==> src/rtl/multicycle_control_fsm.sv <==
// Multicycle control sequencer for the RV32I core: steps each instruction through
// fetch/decode/execute/memory/writeback and drives datapath enables and selects.
module multicycle_control_fsm (
    input  logic       clk,
    input  logic       rst_n,
    input  logic [6:0] instruction_opcode_i,
    input  logic       mem_ready_i,
    output logic       pc_write_o,
    output logic       pc_write_cond_o,
    output logic       pc_source_o,
    output logic       iord_o,
    output logic       mem_read_o,
    output logic       mem_write_o,
    output logic       ir_write_o,
    output logic       reg_write_o,
    output logic [1:0] mem_to_reg_o,
    output logic [1:0] alu_src_a_o,
    output logic [1:0] alu_src_b_o,
    output logic [1:0] alu_co_o,
    output logic       is_immediate_o,
    output logic       instr_done_o,
    output logic       illegal_o,
    output logic [3:0] state_o
);

    localparam logic [3:0] ST_FETCH    = 4'd0;
    localparam logic [3:0] ST_DECODE   = 4'd1;
    localparam logic [3:0] ST_MEMADR   = 4'd2;
    localparam logic [3:0] ST_MEMREAD  = 4'd3;
    localparam logic [3:0] ST_MEMWB    = 4'd4;
    localparam logic [3:0] ST_MEMWRITE = 4'd5;
    localparam logic [3:0] ST_EXEC_R   = 4'd6;
    localparam logic [3:0] ST_EXEC_I   = 4'd7;
    localparam logic [3:0] ST_ALUWB    = 4'd8;
    localparam logic [3:0] ST_BRANCH   = 4'd9;
    localparam logic [3:0] ST_JAL      = 4'd10;
    localparam logic [3:0] ST_JALR     = 4'd11;
    localparam logic [3:0] ST_JALR_WB  = 4'd12;
    localparam logic [3:0] ST_LUI      = 4'd13;
    localparam logic [3:0] ST_AUIPC    = 4'd14;

    localparam logic [6:0] OP_LOAD   = 7'b0000011;
    localparam logic [6:0] OP_STORE  = 7'b0100011;
    localparam logic [6:0] OP_RTYPE  = 7'b0110011;
    localparam logic [6:0] OP_ITYPE  = 7'b0010011;
    localparam logic [6:0] OP_BRANCH = 7'b1100011;
    localparam logic [6:0] OP_JAL    = 7'b1101111;
    localparam logic [6:0] OP_JALR   = 7'b1100111;
    localparam logic [6:0] OP_LUI    = 7'b0110111;
    localparam logic [6:0] OP_AUIPC  = 7'b0010111;

    // Maps a decoded opcode to the first execution state; unsupported opcodes return FETCH.
    function automatic logic [3:0] decode_target(input logic [6:0] op);
        logic [3:0] tgt;
        case (op)
            OP_LOAD:   tgt = ST_MEMADR;
            OP_STORE:  tgt = ST_MEMADR;
            OP_RTYPE:  tgt = ST_EXEC_R;
            OP_ITYPE:  tgt = ST_EXEC_I;
            OP_BRANCH: tgt = ST_BRANCH;
            OP_JAL:    tgt = ST_JAL;
            OP_JALR:   tgt = ST_JALR;
            OP_LUI:    tgt = ST_LUI;
            OP_AUIPC:  tgt = ST_AUIPC;
            default:   tgt = ST_FETCH;
        endcase
        return tgt;
    endfunction

    function automatic logic opcode_legal(input logic [6:0] op);
        return (decode_target(op) != ST_FETCH);
    endfunction

    logic [3:0] state_r;
    logic [3:0] next_state_s;

    logic       pc_write_s;
    logic       pc_write_cond_s;
    logic       pc_source_s;
    logic       iord_s;
    logic       mem_read_s;
    logic       mem_write_s;
    logic       ir_write_s;
    logic       reg_write_s;
    logic [1:0] mem_to_reg_s;
    logic [1:0] alu_src_a_s;
    logic [1:0] alu_src_b_s;
    logic [1:0] alu_co_s;
    logic       is_immediate_s;
    logic       instr_done_s;
    logic       illegal_s;

    // State register; reset returns to FETCH immediately.
    always_ff @(posedge clk or negedge rst_n) begin
        if (!rst_n) begin
            state_r <= ST_FETCH;
        end else begin
            state_r <= next_state_s;
        end
    end

    // Next-state selection; memory states wait on the ready handshake.
    always_comb begin
        next_state_s = ST_FETCH;
        case (state_r)
            ST_FETCH: begin
                if (mem_ready_i) begin
                    next_state_s = ST_DECODE;
                end else begin
                    next_state_s = ST_FETCH;
                end
            end
            ST_DECODE:   next_state_s = decode_target(instruction_opcode_i);
            ST_MEMADR: begin
                if (instruction_opcode_i == OP_LOAD) begin
                    next_state_s = ST_MEMREAD;
                end else begin
                    next_state_s = ST_MEMWRITE;
                end
            end
            ST_MEMREAD: begin
                if (mem_ready_i) begin
                    next_state_s = ST_MEMWB;
                end else begin
                    next_state_s = ST_MEMREAD;
                end
            end
            ST_MEMWB:    next_state_s = ST_FETCH;
            ST_MEMWRITE: begin
                if (mem_ready_i) begin
                    next_state_s = ST_FETCH;
                end else begin
                    next_state_s = ST_MEMWRITE;
                end
            end
            ST_EXEC_R:   next_state_s = ST_ALUWB;
            ST_EXEC_I:   next_state_s = ST_ALUWB;
            ST_LUI:      next_state_s = ST_ALUWB;
            ST_AUIPC:    next_state_s = ST_ALUWB;
            ST_ALUWB:    next_state_s = ST_FETCH;
            ST_BRANCH:   next_state_s = ST_FETCH;
            ST_JAL:      next_state_s = ST_FETCH;
            ST_JALR:     next_state_s = ST_JALR_WB;
            ST_JALR_WB:  next_state_s = ST_FETCH;
            default:     next_state_s = ST_FETCH;
        endcase
    end

    // Per-state datapath control decode; anything not driven for a state stays 0.
    always_comb begin
        pc_write_s      = 1'b0;
        pc_write_cond_s = 1'b0;
        pc_source_s     = 1'b0;
        iord_s          = 1'b0;
        mem_read_s      = 1'b0;
        mem_write_s     = 1'b0;
        ir_write_s      = 1'b0;
        reg_write_s     = 1'b0;
        mem_to_reg_s    = 2'b00;
        alu_src_a_s     = 2'b00;
        alu_src_b_s     = 2'b00;
        alu_co_s        = 2'b00;
        is_immediate_s  = 1'b0;
        instr_done_s    = 1'b0;
        illegal_s       = 1'b0;
        case (state_r)
            ST_FETCH: begin
                mem_read_s  = 1'b1;
                alu_src_b_s = 2'b01;
                if (mem_ready_i) begin
                    ir_write_s = 1'b1;
                    pc_write_s = 1'b1;
                end else begin
                    ir_write_s = 1'b0;
                    pc_write_s = 1'b0;
                end
            end
            ST_DECODE: begin
                // Branch/JAL target is precomputed here from the old PC and the immediate.
                alu_src_a_s = 2'b10;
                alu_src_b_s = 2'b10;
                if (!opcode_legal(instruction_opcode_i)) begin
                    illegal_s    = 1'b1;
                    instr_done_s = 1'b1;
                end else begin
                    illegal_s    = 1'b0;
                    instr_done_s = 1'b0;
                end
            end
            ST_MEMADR: begin
                alu_src_a_s = 2'b01;
                alu_src_b_s = 2'b10;
            end
            ST_MEMREAD: begin
                iord_s     = 1'b1;
                mem_read_s = 1'b1;
            end
            ST_MEMWB: begin
                reg_write_s  = 1'b1;
                mem_to_reg_s = 2'b01;
                instr_done_s = 1'b1;
            end
            ST_MEMWRITE: begin
                iord_s       = 1'b1;
                mem_write_s  = 1'b1;
                instr_done_s = mem_ready_i;
            end
            ST_EXEC_R: begin
                alu_src_a_s = 2'b01;
                alu_src_b_s = 2'b00;
                alu_co_s    = 2'b10;
            end
            ST_EXEC_I: begin
                alu_src_a_s    = 2'b01;
                alu_src_b_s    = 2'b10;
                alu_co_s       = 2'b10;
                is_immediate_s = 1'b1;
            end
            ST_LUI: begin
                alu_src_a_s = 2'b11;
                alu_src_b_s = 2'b10;
            end
            ST_AUIPC: begin
                alu_src_a_s = 2'b10;
                alu_src_b_s = 2'b10;
            end
            ST_ALUWB: begin
                reg_write_s  = 1'b1;
                instr_done_s = 1'b1;
            end
            ST_BRANCH: begin
                alu_src_a_s     = 2'b01;
                alu_co_s        = 2'b01;
                pc_write_cond_s = 1'b1;
                pc_source_s     = 1'b1;
                instr_done_s    = 1'b1;
            end
            ST_JAL, ST_JALR_WB: begin
                // PC already holds old PC+4, so the PC writeback source is the link value.
                pc_write_s   = 1'b1;
                pc_source_s  = 1'b1;
                reg_write_s  = 1'b1;
                mem_to_reg_s = 2'b10;
                instr_done_s = 1'b1;
            end
            ST_JALR: begin
                alu_src_a_s = 2'b01;
                alu_src_b_s = 2'b10;
            end
            default: begin
                pc_write_s = 1'b0;
            end
        endcase
    end

    // Write enables and strobes are forced low while reset is held.
    assign pc_write_o      = pc_write_s      & rst_n;
    assign pc_write_cond_o = pc_write_cond_s & rst_n;
    assign ir_write_o      = ir_write_s      & rst_n;
    assign reg_write_o     = reg_write_s     & rst_n;
    assign mem_read_o      = mem_read_s      & rst_n;
    assign mem_write_o     = mem_write_s     & rst_n;
    assign instr_done_o    = instr_done_s    & rst_n;
    assign illegal_o       = illegal_s       & rst_n;

    assign pc_source_o     = pc_source_s;
    assign iord_o          = iord_s;
    assign mem_to_reg_o    = mem_to_reg_s;
    assign alu_src_a_o     = alu_src_a_s;
    assign alu_src_b_o     = alu_src_b_s;
    assign alu_co_o        = alu_co_s;
    assign is_immediate_o  = is_immediate_s;
    assign state_o         = state_r;

endmodule

==> config.mk <==
export PLATFORM = asap7
export DESIGN_NAME = multicycle_control_fsm
export DESIGN_NICKNAME = d
export VERILOG_FILES = /design/src/rtl/multicycle_control_fsm.sv
export SDC_FILE = /design/constraint.sdc
export NUM_CORES = 1
export LEC_CHECK = 0
export ABC_CLOCK_PERIOD_IN_PS = 480
export BUFFER_PORTS_ARGS = -buffer_cell BUFx2_ASAP7_75t_R
export CORE_ASPECT_RATIO = 1.1
export CORE_MARGIN = 2.5
export CORE_UTILIZATION = 45
export CORNER = WC
export CTS_CLUSTER_DIAMETER = 20
export CTS_CLUSTER_SIZE = 24
export DETAILED_ROUTE_END_ITERATION = 10
export PLACE_DENSITY = 0.75
export SLEW_MARGIN = 30
export SYNTH_ARGS = -nofsm -noshare
export SYNTH_HDL_FRONTEND = slang
export SYNTH_SLANG_ARGS = --single-unit
==> constraint.sdc <==
# times in ps, capacitances in fF
create_clock -name clk -period 480 [get_ports clk]
set_input_delay 72 -clock clk [delete_from_list [all_inputs] [get_ports clk]]
set_output_delay 72 -clock clk [all_outputs]
set_load 3 [all_outputs]
==> results of run 1 <==
power by group through the flow:
stage | Clock [mW] | Combinational, mW | Sequential [mW]
global placement | 0 | 0.0195 | 0.00668
finish | 0.00772 | 0.0200 | 0.00646
CTS | 0.00767 | 0.0198 | 0.00656
global route | 0.00820 | 0.0210 | 0.00654
detailed placement | 0 | 0.0196 | 0.00671
floorplan | 0 | 0.0151 | 0.00600
Yosys cell counts, drive strengths merged:
| cell | instances | share of area [%] |
|---|---|---|
| AO32 | 7 | 8.0 |
| NOR2 | 5 | 4.3 |
| TIEHI | 1 | 0.43 |
| OA211 | 1 | 1.1 |
| XOR2 | 1 | 1.6 |
| OAI22 | 1 | 1.4 |
| OR5 | 1 | 1.1 |
| OA21 | 3 | 3.0 |
| BUF | 8 | 6.6 |
| DFFASRHQN | 4 | 15 |
| OR3 | 1 | 0.86 |
| OR4 | 1 | 1.0 |
| AOI22 | 1 | 1.4 |
| NAND2 | 4 | 3.4 |
| AND2 | 10 | 9.2 |
| INV | 12 | 5.7 |
| AOI211 | 1 | 1.7 |
| XNOR2 | 3 | 4.7 |
| AND3 | 12 | 10 |
| AO21 | 10 | 8.6 |
| NOR3 | 1 | 2.9 |
| AND4 | 3 | 3.0 |
| OR2 | 2 | 1.7 |
| AO22 | 2 | 2.7 |
cell type report:
cell class	instances	area, µm²
multi-input combinational	70	7.41
fill	134	6.68
timing repair buffer	40	3.00
sequential	4	1.52
tap	34	0.991
inverter	12	0.583
clock buffer	3	0.219
tie	4	0.175
how the worst max path moves through the flow:
stage	start	endpoint	slack, ps	cells past startpoint
floorplan	state_o[3]	pc_write_o	91	6
global placement	state_o[2]	alu_src_b_o[1]	57	6
detailed placement	state_o[2]	alu_src_b_o[1]	49	6
CTS	state_o[3]	alu_src_b_o[1]	0.3	6
global route	state_o[2]	alu_src_b_o[1]	4	6
finish	state_o[2]	alu_src_b_o[1]	18	6
critical path, stage by stage (launching register included):
cell and delay (ps):
DFFASRHQNx1 108, INVx2 37, AND2x4 40, NOR2x1 23, XNOR2x2 56, AO22x1 39, BUFx2 37
kinds of logic after synthesis:
group / share of synthesized area (%)
and+or+nand+nor: 37.9
DFF: 14.9
xor gates and xnor gates: 6.31
AOI/OAI and AO/OA: 28.1
other: 0.430
buffers and inverters: 12.3
timing repair:
item / CTS / global route
setup endpoints to repair: 1 / 2
resized for setup: 0 / 3
endpoints found under the hold margin: 0 / 0
setup buffers: 1 / 3
metrics by stage:
step | hold slack [ps] | area [µm²] | std cells | util (%) | power (mW)
final | 25.1 | 13.9 | 167 | 67.5 | 0.0342
after global routing | 23.9 | 13.9 | 167 | 67.5 | 0.0357
after CTS | 25.5 | 13.5 | 164 | 65.8 | 0.0340
after detailed placement | 77.7 | 13.2 | 160 | 64.4 | 0.0263
after global placement | 79.0 | 13.2 | 160 | 64.4 | 0.0262
after floorplan | 43.8 | 10.3 | 98 | - | 0.0211
metal layers:
metal  global-route usage [%]  vias to the layer above
M4                       1.99                       18
M5                       1.12                        0
M1                          -                      406
M6                          0                        0
M7                          0                        -
M2                       6.49                      512
M3                       7.94                       72
==> results_dict.tcl, run 1 <==
set metrics [dict create \
    antenna_left 0 \
    crit_fanout 7 \
    wirelength_um 291 \
    final-hold-violation-count 0 \
    fin_skew_ps 1.86 \
    synth.cell_area_um2 10.2 \
    yosysWarnings 1 \
    yosysUniqueCellTypes 29 \
    wl_per_cell_um 1.74 \
    largest_reg_flops 4 \
    status "completed" \
    vias 1008 \
    clockBufferDepth 2 \
    p_int_mw 0.0195 \
    clkLatencyLatePin_ps 49 \
    grt_overflow 0 \
    area_delta_synth_final_pct 36.7 \
    clk_pin_slew_ps 14 \
    grtUsageTotal_pct 3.64 \
    period_needed_ps 462 \
    drc 0 \
    sw_frac_of_total_pct 42.4 \
    hpwl_um 247 \
    cts_sinks 4 \
    wl_m3_um 149 \
    period_share_pct 96.3 \
    firstDrtPassIters 2 \
    die_w_um 9.53 \
    clock_tree.root_cell "BUFx2" \
    antennaDiodeCount 0 \
    final_cell_mix "BUFx2, AND3x1, AO21x1" \
    grt_pass1_vias 939 \
    avgSynthCellArea_um2 0.107 \
    setup_viol 0 \
    rsz0062_at_grt "no" \
    drive_gt1_share_pct 51.9 \
    drv_cap 0 \
    timing.rr.end "state_o[0]" \
    htreeDepth 1 \
    maxSlewHeadroom_pct 54.4 \
    layout_commonest_cell "BUFx2" \
    tightest_slew_ps 146 \
    top_layer_used "M5" \
    cp.required_ps 408 \
    fin_ws_ps 17.7 \
    io_buffer_count 32 \
    cts_tree "built" \
    crit_path_start_kind "register" \
    place_ws_ps 48.6 \
    viasPerCell 6.04 \
    slew_violations 0 \
    initial_core_util_pct 49.4 \
    ys_seq_elements 4 \
    hold_buffers 0 \
    crit_arrival_ps 390 \
    grt_max_degree 13 \
    netlist_instances 95 \
    seq_area_frac_synth_pct 14.9 \
    cts_buffers 3 \
    critPathKind "register to output pin" \
    fin_tns_setup_ps 0 \
    die-height_um 9.98 \
    hold_path_class "input pin to asynchronous set/reset pin" \
    fmax_mhz 2160 \
    drt_iter0_drc 1 \
    ir_drop_v 0.00105 \
    rrSetupSlack_ps 102 \
    fin_nets 145 \
    num_rows 17 \
    end_kind "output pin" \
    worstRegToRegCells 5 \
    r2r-start "state_o[0]" \
    route.m4.wl_um 39 \
    p_clk_share_pct 22.6 \
    combinationalPowerShare_pct 58.5 \
    die-area_um2 95.1 \
    switchingPower_mw 0.0145 \
    p_seq_share_pct 18.9 \
    m2Wirelength_um 93 \
    globalplace.congestion 0.519 \
    ios 33 \
    grt_pass1_wl_um 453 \
    leakagePower_nw 193 \
    core_um2 20.6 \
    power_density_nw_per_um2 2460 \
]
Power figures use the tool's default switching activity.
==> run 2, diff against run 1 <==
--- a/config.mk
+++ b/config.mk
@@ -5,7 +5,7 @@
 export SDC_FILE = /design/constraint.sdc
 export NUM_CORES = 1
 export LEC_CHECK = 0
-export ABC_CLOCK_PERIOD_IN_PS = 480
+export ABC_CLOCK_PERIOD_IN_PS = 575
 export BUFFER_PORTS_ARGS = -buffer_cell BUFx2_ASAP7_75t_R
 export CORE_ASPECT_RATIO = 1.1
 export CORE_MARGIN = 2.5
==> constraint.sdc (replaced) <==
# times in ps, capacitances in fF
create_clock -name clk -period 575 [get_ports clk]
set_input_delay 86.25 -clock clk [delete_from_list [all_inputs] [get_ports clk]]
set_output_delay 86.25 -clock clk [all_outputs]
set_load 3 [all_outputs]
==> results_dict.tcl, run 2 (synthesized netlist as in run 1, its figures left out) <==
set metrics [dict create \
    status "completed" \
    vias 928 \
    grt_pass1_wl_um 415 \
    rsz0062_at_grt "no" \
    die-height_um 9.98 \
    postCtsSetupBuffers 0 \
    grtUsageTotal_pct 3.36 \
    htreeDepth 1 \
    num_rows 17 \
    worstRegToRegCells 5 \
    grt_max_degree 16 \
    hold_slack_ps 39.2 \
    fin_tns_setup_ps 0 \
    io_buffer_count 32 \
    clockBufferDepth 2 \
    setup_viol 0 \
    grt_pass1_vias 861 \
    leakagePower_nw 177 \
    cts_resized 0 \
    place_area_um2 13.0 \
    hpwl_um 240 \
    globalplace.congestion 0.499 \
    period_needed_ps 524 \
    crit_arrival_ps 437 \
    timing.rr.end "state_o[0]" \
    m2Wirelength_um 87 \
    cp_slowest_stage_delay_ps 134 \
    area_delta_synth_final_pct 30.3 \
    die_w_um 9.53 \
    power_density_nw_per_um2 2100 \
    die-area_um2 95.1 \
    cp_top_family "flip-flops" \
    fillCellCount 155 \
    hold_buffers 0 \
    crit_fanout 11 \
    wl_per_cell_um 1.69 \
    rrSetupSlack_ps 174 \
    fin_ws_ps 51.4 \
    core_um2 20.6 \
    ios 33 \
    end_kind "output pin" \
    wl_m3_um 136 \
    wirelength_um 270 \
    final_cell_mix "BUFx2, AND3x1, AO21x1" \
    place_ws_ps 106 \
    fin_util_pct 64.4 \
    crit_slowest_cell "DFFASRHQNx1" \
    period_share_pct 91.1 \
    r2r-start "state_o[0]" \
    dp_cells 157 \
    drv_cap 0 \
    crit_path_start_kind "register" \
    ir_drop_v 0.000850 \
    layout_commonest_cell "BUFx2" \
    final-hold-violation-count 0 \
    cp.required_ps 489 \
    total_power_mw 0.0278 \
    clock_tree.root_cell "BUFx2" \
    fin_nets 138 \
    finalNonFillerCells 160 \
    clkLatencyLatePin_ps 49 \
    drive_gt1_share_pct 49.2 \
    cts_buffers 3 \
    hold_path_class "input pin to asynchronous set/reset pin" \
    drt_iter0_drc 12 \
    maxSlewHeadroom_pct 41.5 \
    crit_path_cell_trace "INVx2 -> AND2x2 -> NOR2x1 -> XNOR2x2 -> AO22x1 -> BUFx2" \
    critPathKind "register to output pin" \
    viasPerCell 5.80 \
    path_buf_inv 2 \
    cts_tree "built" \
    grt_overflow 0 \
    antennaDiodeCount 0 \
    final_cell_area_um2 13.2 \
    largest_reg_flops 4 \
    fin_skew_ps 1.77 \
    fmax_mhz 1910 \
    initial_core_util_pct 49.4 \
    clk_pin_slew_ps 13 \
    slew_violations 0 \
    cts_sinks 4 \
    antenna_left 0 \
    tightest_slew_ps 187 \
    firstDrtPassIters 4 \
    route.m4.wl_um 35 \
    drc 0 \
]
## run 2: cell count changes in the layout (fill, tap and decap cells not counted)
cell    before  now
BUFx2       41   36
AND2x2       8    9
AND2x4       2    1
BUFx3        1    0
BUFx6f       1    0
## run 2: routing by layer
layer	part of all wire [%]	vias up	GRT usage [%]
M1	-	392	-
M2	32	468	6.01
M3	50	53	6.94
M4	13	15	1.73
M5	4.1	0	1.63
M6	0	0	0
M7	0	-	0
## run 2: worst max-delay path by stage
stage | from | endpoint | slack, ps | cells after the start
after detailed placement | state_o[3] | alu_src_b_o[1] | 106 | 6
after global placement | state_o[3] | alu_src_b_o[1] | 112 | 6
final | state_o[3] | alu_src_b_o[1] | 51 | 6
after CTS | state_o[3] | alu_src_b_o[1] | 52 | 6
after global routing | state_o[3] | alu_src_b_o[1] | 35 | 6
after floorplan | state_o[3] | pc_write_o | 172 | 6
## run 2: final cells by class
type                            instances  area (µm²)  share of cell area (%)
Timing Repair Buffer                   33        2.41                    18.2
Inverter                               12       0.583                    4.41
Clock buffer                            3       0.219                    1.65
Tap cell                               34       0.991                    7.49
Sequential cell                         4        1.52                    11.5
Multi-Input combinational cell         70        7.35                    55.5
Tie cell                                4       0.175                    1.32
## run 2: power by group
| group | switching, mW | total (mW) | internal [mW] | leakage [nW] |
|---|---|---|---|---|
| Clock | 0.00223 | 0.00631 | 0.00407 | 2.83 |
| Combinational | 0.00819 | 0.0156 | 0.00726 | 167 |
| Sequential | 0.00139 | 0.00588 | 0.00449 | 7.74 |
| Total | 0.0118 | 0.0278 | 0.0158 | 177 |
